===== src/rtl/alu_issue_stage.sv =====
// alu_issue_stage: ID/EX-side driver of the combinational ALU.
// S1 (issue register) holds the decoded ALU control, operands and shamt that
// drive the external ALU. S2 (result register) captures the ALU result,
// resolves beq, and presents the instruction to the memory stage.
// A taken branch raises flush for one cycle and squashes S1.
// Optional build macro: ALU_FWD_EN. When defined, operands are bypassed from
// S1/S2 at S1 load. When undefined, operands come from id_* without change.
module alu_issue_stage #(
  parameter int unsigned W = 32
) (
  input  logic         clk,
  input  logic         rst,
  input  logic         id_valid,
  output logic         id_ready,
  input  logic [1:0]   id_alu_op,
  input  logic [5:0]   id_funct,
  input  logic [4:0]   id_shamt,
  input  logic [W-1:0] id_rs_val,
  input  logic [W-1:0] id_rt_val,
  input  logic [W-1:0] id_imm,
  input  logic         id_alu_src,
  input  logic         id_branch,
  input  logic [W-1:0] id_pc4,
  input  logic [4:0]   id_rs_idx,
  input  logic [4:0]   id_rt_idx,
  input  logic [4:0]   id_rd_idx,
  input  logic         id_reg_write,
  output logic [W-1:0] alu_rs,
  output logic [W-1:0] alu_rt,
  output logic [4:0]   alu_shamt,
  output logic [3:0]   alu_ctrl,
  input  logic [W-1:0] alu_result,
  input  logic         alu_zero,
  output logic         ex_valid,
  input  logic         ex_ready,
  output logic [W-1:0] ex_result,
  output logic [4:0]   ex_rd_idx,
  output logic         ex_reg_write,
  output logic         ex_illegal,
  output logic         ex_br_taken,
  output logic [W-1:0] ex_br_target,
  output logic         flush
);

  typedef enum logic [3:0] {
    CTRL_AND = 4'b0000,
    CTRL_ADD = 4'b0010,
    CTRL_SUB = 4'b0110,
    CTRL_SLT = 4'b0111,
    CTRL_NOR = 4'b1100,
    CTRL_SLL = 4'b1110,
    CTRL_ILL = 4'b1111
  } alu_ctrl_e;

  alu_ctrl_e    dec_ctrl;
  logic         dec_illegal;
  logic         dec_reg_write;
  logic [W-1:0] op_a;
  logic [W-1:0] op_rt;
  logic [W-1:0] op_b;

  logic         s1_valid;
  logic         s1_branch;
  logic         s1_reg_write;
  logic         s1_illegal;
  logic [4:0]   s1_rd_idx;
  logic [W-1:0] s1_br_target;

  logic         s2_free;
  logic         s1_adv;
  logic         s1_load;
  logic         br_squash;

  // Main-control op and funct to ALU control code; unknown funct is illegal
  always_comb begin
    dec_ctrl    = CTRL_ADD;
    dec_illegal = 1'b0;
    case (id_alu_op)
      2'b00: dec_ctrl = CTRL_ADD;
      2'b01: dec_ctrl = CTRL_SUB;
      2'b11: dec_ctrl = CTRL_AND;
      default: begin
        case (id_funct)
          6'h20:   dec_ctrl = CTRL_ADD;
          6'h22:   dec_ctrl = CTRL_SUB;
          6'h24:   dec_ctrl = CTRL_AND;
          6'h27:   dec_ctrl = CTRL_NOR;
          6'h2A:   dec_ctrl = CTRL_SLT;
          6'h00:   dec_ctrl = CTRL_SLL;
          default: begin
            dec_ctrl    = CTRL_ILL;
            dec_illegal = 1'b1;
          end
        endcase
      end
    endcase
  end

  assign dec_reg_write = id_reg_write && !dec_illegal && !id_branch;

`ifdef ALU_FWD_EN
  // Operand bypass; S1 is the newer producer so its ALU output wins over S2.
  // S1 can only be loaded while occupied if it is advancing this edge.
  always_comb begin
    op_a  = id_rs_val;
    op_rt = id_rt_val;
    if (ex_valid && ex_reg_write && (ex_rd_idx != 5'd0)) begin
      if (ex_rd_idx == id_rs_idx) op_a  = ex_result;
      if (ex_rd_idx == id_rt_idx) op_rt = ex_result;
    end
    if (s1_valid && s1_reg_write && (s1_rd_idx != 5'd0)) begin
      if (s1_rd_idx == id_rs_idx) op_a  = alu_result;
      if (s1_rd_idx == id_rt_idx) op_rt = alu_result;
    end
  end
`else
  logic unused_idx;
  assign unused_idx = ^{id_rs_idx, id_rt_idx};
  assign op_a       = id_rs_val;
  assign op_rt      = id_rt_val;
`endif

  assign op_b = id_alu_src ? id_imm : op_rt;

  assign s2_free   = !ex_valid || ex_ready;
  assign s1_adv    = s1_valid && s2_free;
  assign id_ready  = (!s1_valid || s2_free) && !flush;
  assign s1_load   = id_valid && id_ready;
  assign br_squash = s1_adv && s1_branch && alu_zero;

  // S1 issue register: decoded instruction driving the ALU
  always_ff @(posedge clk or posedge rst) begin
    if (rst) begin
      s1_valid     <= 1'b0;
      s1_branch    <= 1'b0;
      s1_reg_write <= 1'b0;
      s1_illegal   <= 1'b0;
      s1_rd_idx    <= '0;
      s1_br_target <= '0;
      alu_rs       <= '0;
      alu_rt       <= '0;
      alu_shamt    <= '0;
      alu_ctrl     <= '0;
    end else begin
      if (br_squash)    s1_valid <= 1'b0;
      else if (s1_load) s1_valid <= 1'b1;
      else if (s1_adv)  s1_valid <= 1'b0;
      if (s1_load) begin
        s1_branch    <= id_branch;
        s1_reg_write <= dec_reg_write;
        s1_illegal   <= dec_illegal;
        s1_rd_idx    <= id_rd_idx;
        s1_br_target <= id_pc4 + (id_imm << 2);
        alu_rs       <= op_a;
        alu_rt       <= op_b;
        alu_shamt    <= id_shamt;
        alu_ctrl     <= dec_ctrl;
      end
    end
  end

  // S2 result register, branch resolution and one-cycle flush pulse
  always_ff @(posedge clk or posedge rst) begin
    if (rst) begin
      ex_valid     <= 1'b0;
      ex_result    <= '0;
      ex_rd_idx    <= '0;
      ex_reg_write <= 1'b0;
      ex_illegal   <= 1'b0;
      ex_br_taken  <= 1'b0;
      ex_br_target <= '0;
      flush        <= 1'b0;
    end else begin
      flush <= br_squash;
      if (s1_adv) begin
        ex_valid     <= 1'b1;
        ex_result    <= alu_result;
        ex_rd_idx    <= s1_rd_idx;
        ex_reg_write <= s1_reg_write;
        ex_illegal   <= s1_illegal;
        ex_br_taken  <= s1_branch && alu_zero;
        ex_br_target <= s1_br_target;
      end else if (ex_ready) begin
        ex_valid <= 1'b0;
      end
    end
  end

endmodule


===== config.mk =====
export PLATFORM = ihp-sg13g2
export DESIGN_NAME = alu_issue_stage
export DESIGN_NICKNAME = d
export VERILOG_FILES = /design/src/rtl/alu_issue_stage.sv
export SDC_FILE = /design/constraint.sdc
export NUM_CORES = 1
export LEC_CHECK = 0
export BUFFER_PORTS_ARGS = -buffer_cell sg13g2_buf_1
export CORE_MARGIN = 20
export CORE_UTILIZATION = 45
export CTS_CLUSTER_DIAMETER = 200
export CTS_CLUSTER_SIZE = 6
export DETAILED_ROUTE_END_ITERATION = 8
export PLACE_DENSITY = 0.74
export SYNTH_ARGS = -nofsm -noshare
export SYNTH_HDL_FRONTEND = slang
export SYNTH_SLANG_ARGS = --single-unit

===== constraint.sdc =====
create_clock -name clk -period 3.4 [get_ports clk]
set_input_delay 0 -clock clk [delete_from_list [all_inputs] [get_ports clk]]
set_output_delay 0 -clock clk [all_outputs]
set_load 0.005 [all_outputs]

# Yosys cells after proc, flatten, opt, wreduce, memory -nomap -nowiden
# Cells that the tools add are included.
[word_totals]
inputBits = 196
register_bits = 188
[classes]
n_addsub = 1
muxes = 10
eq_ne = 7
n_reduce_logical = 21
[ops]
columns = ["op", "count"]
rows = [
  ["adder 32 bit", 1],
  ["2-to-1 mux 32 bit", 1],
  ["== test 6 bit (second input constant)", 5],
  ["one-hot mux 4 bit (6 select lines)", 1],
  ["one-hot mux 4 bit (3 select lines)", 1],
  ["logical AND 1 bit", 8],
  ["2-to-1 mux 1 bit", 7],
  ["zero test 6 bit", 1],
  ["OR reduction 6 bit", 1],
  ["zero test 1 bit", 5],
  ["nonzero test 3 bit", 1],
  ["OR reduction 3 bit", 1],
  ["== test 2 x 1 -> 1 bit (second input constant)", 1],
  ["== test 2 bit (second input constant)", 1],
  ["zero test 2 bit", 1],
  ["logical OR 1 bit", 2],
  ["nonzero test 2 bit", 1],
]

# Longest topological paths before layout
[depth]
word_depth = 7
ltp_mapped = 14

# Worst setup path before layout
# Ideal clock, no wire load.
[synth_timing]
path_type = "input port to flip-flop"
from = "in id_pc4[6]"
to = "reg s1_br_target[31]"
setup_slack_ns = 1.692
n_path_buf = 1
arrival_time_ns = 1.583
stages = 14
setup_time_ns = 0.126
cell_sequence = "buf_4 > and3_1 > o21ai_1 > a21oi_2 > a221oi_1 > and3_2 > o21ai_1 > a221oi_1 > nor3_2 > a221oi_1 > nor2_2 > o21ai_1 > or3_1 > nand3_1"
[synth_via]
elab_chain_cells = 1
[synth_rtl]
columns = ["element", "line_no", "source"]
rows = [
  ["start, declared", "23", "input logic [W-1:0] id_pc4,"],
  ["adder 32 bit", "153", "s1_br_target <= id_pc4 + (id_imm << 2);"],
  ["end signal, assigned", "153", ""],
  ["end, declared", "67", "logic [W-1:0] s1_br_target;"],
]
# No other way between the ends.
# A chain may end at the register's enable or synchronous reset.

# Worst setup path after layout
# Same ends and word-level chain as after synthesis.

==> metrics.txt <==
layout net count=1608; Initial Utilization=0.463; Placed Cells=~1200; Setup WS pre-CTS=between 1 and 1.5 ns; share of the synthesized area in the top cell type=0.565; Metal2 Wirelength=23300 um; I/O Pins=344; violated checks=fanout limit; clock network fraction of design power=0.266; Starting DRT DRC Count=565; RSZ-0062 raised after global routing=no; via count=8385; Clock Latency Late Sink=0.37 ns; Slew headroom=0.858; die area=approximately 53000 um^2; max frequency=0.391 GHz; Worst EP required=between 3 and 4 ns; DR WL Metal3=18700 um; GRT overflow=0; Syn. warnings=1; RR Endpoint=alu_rt[17]; Tightest Pin Transition=roughly 0.36 ns; CP Cell Sequence=dlygate4sd3_1, buf_1, and3_1, o21ai_1, a21oi_2, a221oi_1, and3_2, o21ai_1, a221oi_1, nor3_2, a221oi_1, nor2_2, o21ai_1, or3_1, nand3_1, dlygate4sd3_1; root buffer cell=buf_8; Post-CTS Resized=0; Hold Worst Slack=between 0.015 and 0.02 ns; CTS max path bufs=3; worst-path fanout max=6; Wirelength per Cell=about 31 um; initial antenna violation count=0; most frequent cells in the layout=buf_1, dfrbpq_1, dlygate4sd3_1; post-synth top area cell=dfrbpq_1; CP Class=in2reg; Critical Path AT=2.80 ns; CP startpoint=id_pc4[6]; Buffers & Inverters on Critical Path=3; Post-Route WL=44000 um; XOR/XNOR share of the synthesized area=0.0526; ys flop type=dfrbpq_1; Clock transition at path regs=0.03 ns; detailed placement HPWL=around 30000 um; Yosys cell types=34; core area=35200 um^2; CP max-delay cell=dlygate4sd3_1; post-cts hold buffer count=roughly 190; top cells by area, synth=dfrbpq_1, mux2_1, o21ai_1, xnor2_1, nand2_1; max incr delay on CP=0.38 ns; Core Rows=49; post-synthesis sequential area ratio=0.565; Net Sw Frac=0.211; CP Launch Type=input pin; Syn Area/Cell=20.0 um^2; synthesized cell area=about 16000 um^2; All-Layer GR Usage=0.108; Int Power=6220 uW; number of global-route vias before repair=8516; status=complete, but fails checks; DRC violations left=0; Tap Count=0; Simple-Gate Fraction of Synth Area=0.112; worst min-delay path class=in2reg; Via density=5.93; Fin. Hold Viols=0; cts bufs inserted=49; Synthesized Nets=1010; Final WS setup=0.844 ns; total power=7890 uW; Setup Total Neg Slack=0 ns; post-synthesis cell count=814; Sequential Power Share=0.537; Non-Filler Instances=1414; area grow syn2layout=43.5%; Crit. End Element=register; critical path depth=16; Die H=230 um; post-synthesis mux area share=0.137; share of cells above drive strength 1=0.0396; P_sw=1670 uW; die width=roughly 230 um; Post-DRT Antenna Nets=0; worst reg-to-reg path cell count=10; PortBufs=between 300 and 400; combinational family with the most area after synthesis=multiplexers; Comb pwr share=0.198; critical register-to-register path startpoint=ex_valid; Slew Viols, Final=0; Metal4 wire length=1890 um; pin count of the biggest net entering global routing=17; worst-case vdd ir drop=between 0.005 and 0.006 V; first-pass detailed-route iteration total=4; commonest non-fill, non-tap cell in the layout=buf_1; CP top delay family=compound AO/OA/AOI/OAI gates; final setup violation count=0; end of the critical path=s1_br_target[31]; number of synthesized register bits=roughly 190; Setup Buffers After CTS=0; CTS tree=done; H-tree Lvls=5; period utilisation layout=0.752; PwrDens=between 300 and 400 nW/um^2; r2r setup slk=1.43 ns; Pleak=0.965 uW; fin crit period=between 2 and 3 ns; Placer Congestion=0.580; Maximum Capacitance Violations=0; post-synthesis compound-gate area fraction=0.0993; # diodes=0; global-route wire length before repair=64900 um; total clock sinks=around 190; max-fanout violation count=1; clk_skew=between 0.007 and 0.008 ns
[tightest hold or removal path: cells and delay by family]
| family | cells | cell delay (ns) |
|---|---|---|
| buffers and inverters | 1 | 0.11 |
| AOI/OAI and AO/OA | 1 | 0.05 |
| xor gates and xnor gates | 2 | 0.18 |
[per-layer routing]
metal,part of all wire,up-vias,track usage
Metal3,0.43,267,0.160
Metal1,-,4167,-
Metal4,0.043,4,0.00490
Metal2,0.53,3947,0.280
Metal5,0.00043,-,0
[how the worst min path moves through the flow]
stage                    from          endpoint  slack (ns)  cells past startpoint
3_3_place_gp     id_rs_val[3]         alu_rs[3]        0.19                      2
5_1_grt            id_pc4[15]  s1_br_target[15]        0.02                      4
6_report           id_pc4[15]  s1_br_target[15]        0.02                      4
4_1_cts            id_pc4[15]  s1_br_target[15]      0.0002                      4
2_1_floorplan        alu_zero             flush        0.12                      1
3_5_place_dp   alu_result[24]     ex_result[24]        0.19                      2
[flip-flops by register name, summed over array words and instances, names as in the netlist]
register	count
s1_valid	1
ex_result	32
s1_rd_idx	5
alu_rt	32
flush	1
s1_branch	1
ex_illegal	1
alu_ctrl	4
s1_illegal	1
ex_br_target	32
s1_br_target	32
alu_rs	32
ex_rd_idx	5
ex_br_taken	1
s1_reg_write	1
alu_shamt	5
ex_valid	1
ex_reg_write	1
[area by class of cell]
type	count	area (um^2)
inverter	10	54.4
sequential	188	9210
timing repair buffer	601	6070
clock buffer	49	1500
fill	1534	11800
multi-input combinational	562	6530
clock inverter	4	21.8
[cell families (layout without fill, tap and decap cells)]
| group | after synthesis | after routing |
|---|---|---|
| AO/OA/AOI/OAI | 165 | 165 |
| buffers and inverters | 64 | 664 |
| multiplexers | 123 | 123 |
| AND/OR/NAND/NOR | 215 | 215 |
| flip-flops | 188 | 188 |
| XOR/XNOR | 59 | 59 |
[power groups by stage]
| stage | sequential, uW | combinational, uW | clock (uW) |
|---|---|---|---|
| after floorplan | 4240 | 731 | 0 |
| after global placement | 4210 | 1350 | 0 |
| after detailed placement | 4240 | 1360 | 0 |
| after CTS | 4220 | 1530 | 2100 |
| after global routing | 4290 | 1710 | 2210 |
| final | 4240 | 1560 | 2100 |
[cells in the mapped netlist (2+ instances only)]
cell and instances:
buf_1 44, nor2b_1 34, a22oi_1 6, a21oi_1 54, a221oi_1 8, nor4_1 4
and3_1 4, nor3_2 2, xor2_1 13, and4_1 2, nand4_1 5, o21ai_1 79
nor3_1 9, a21o_1 17, dfrbpq_1 188, buf_2 4, buf_4 2, nand2_1 79
buf_8 3, and2_1 9, nor2_1 33, mux2_1 123, inv_1 10, nand2b_1 9
nand3_1 7, or3_1 3, or2_1 11, xnor2_1 46
[per-stage QoR]
stage / util / cell area [um^2]
floorplan: - / 16300
CTS: 0.664 / 23400
global route: 0.664 / 23400
global placement: 0.534 / 18800
detailed placement: 0.534 / 18800
finish: 0.664 / 23400
Power figures use the tool's default switching activity.
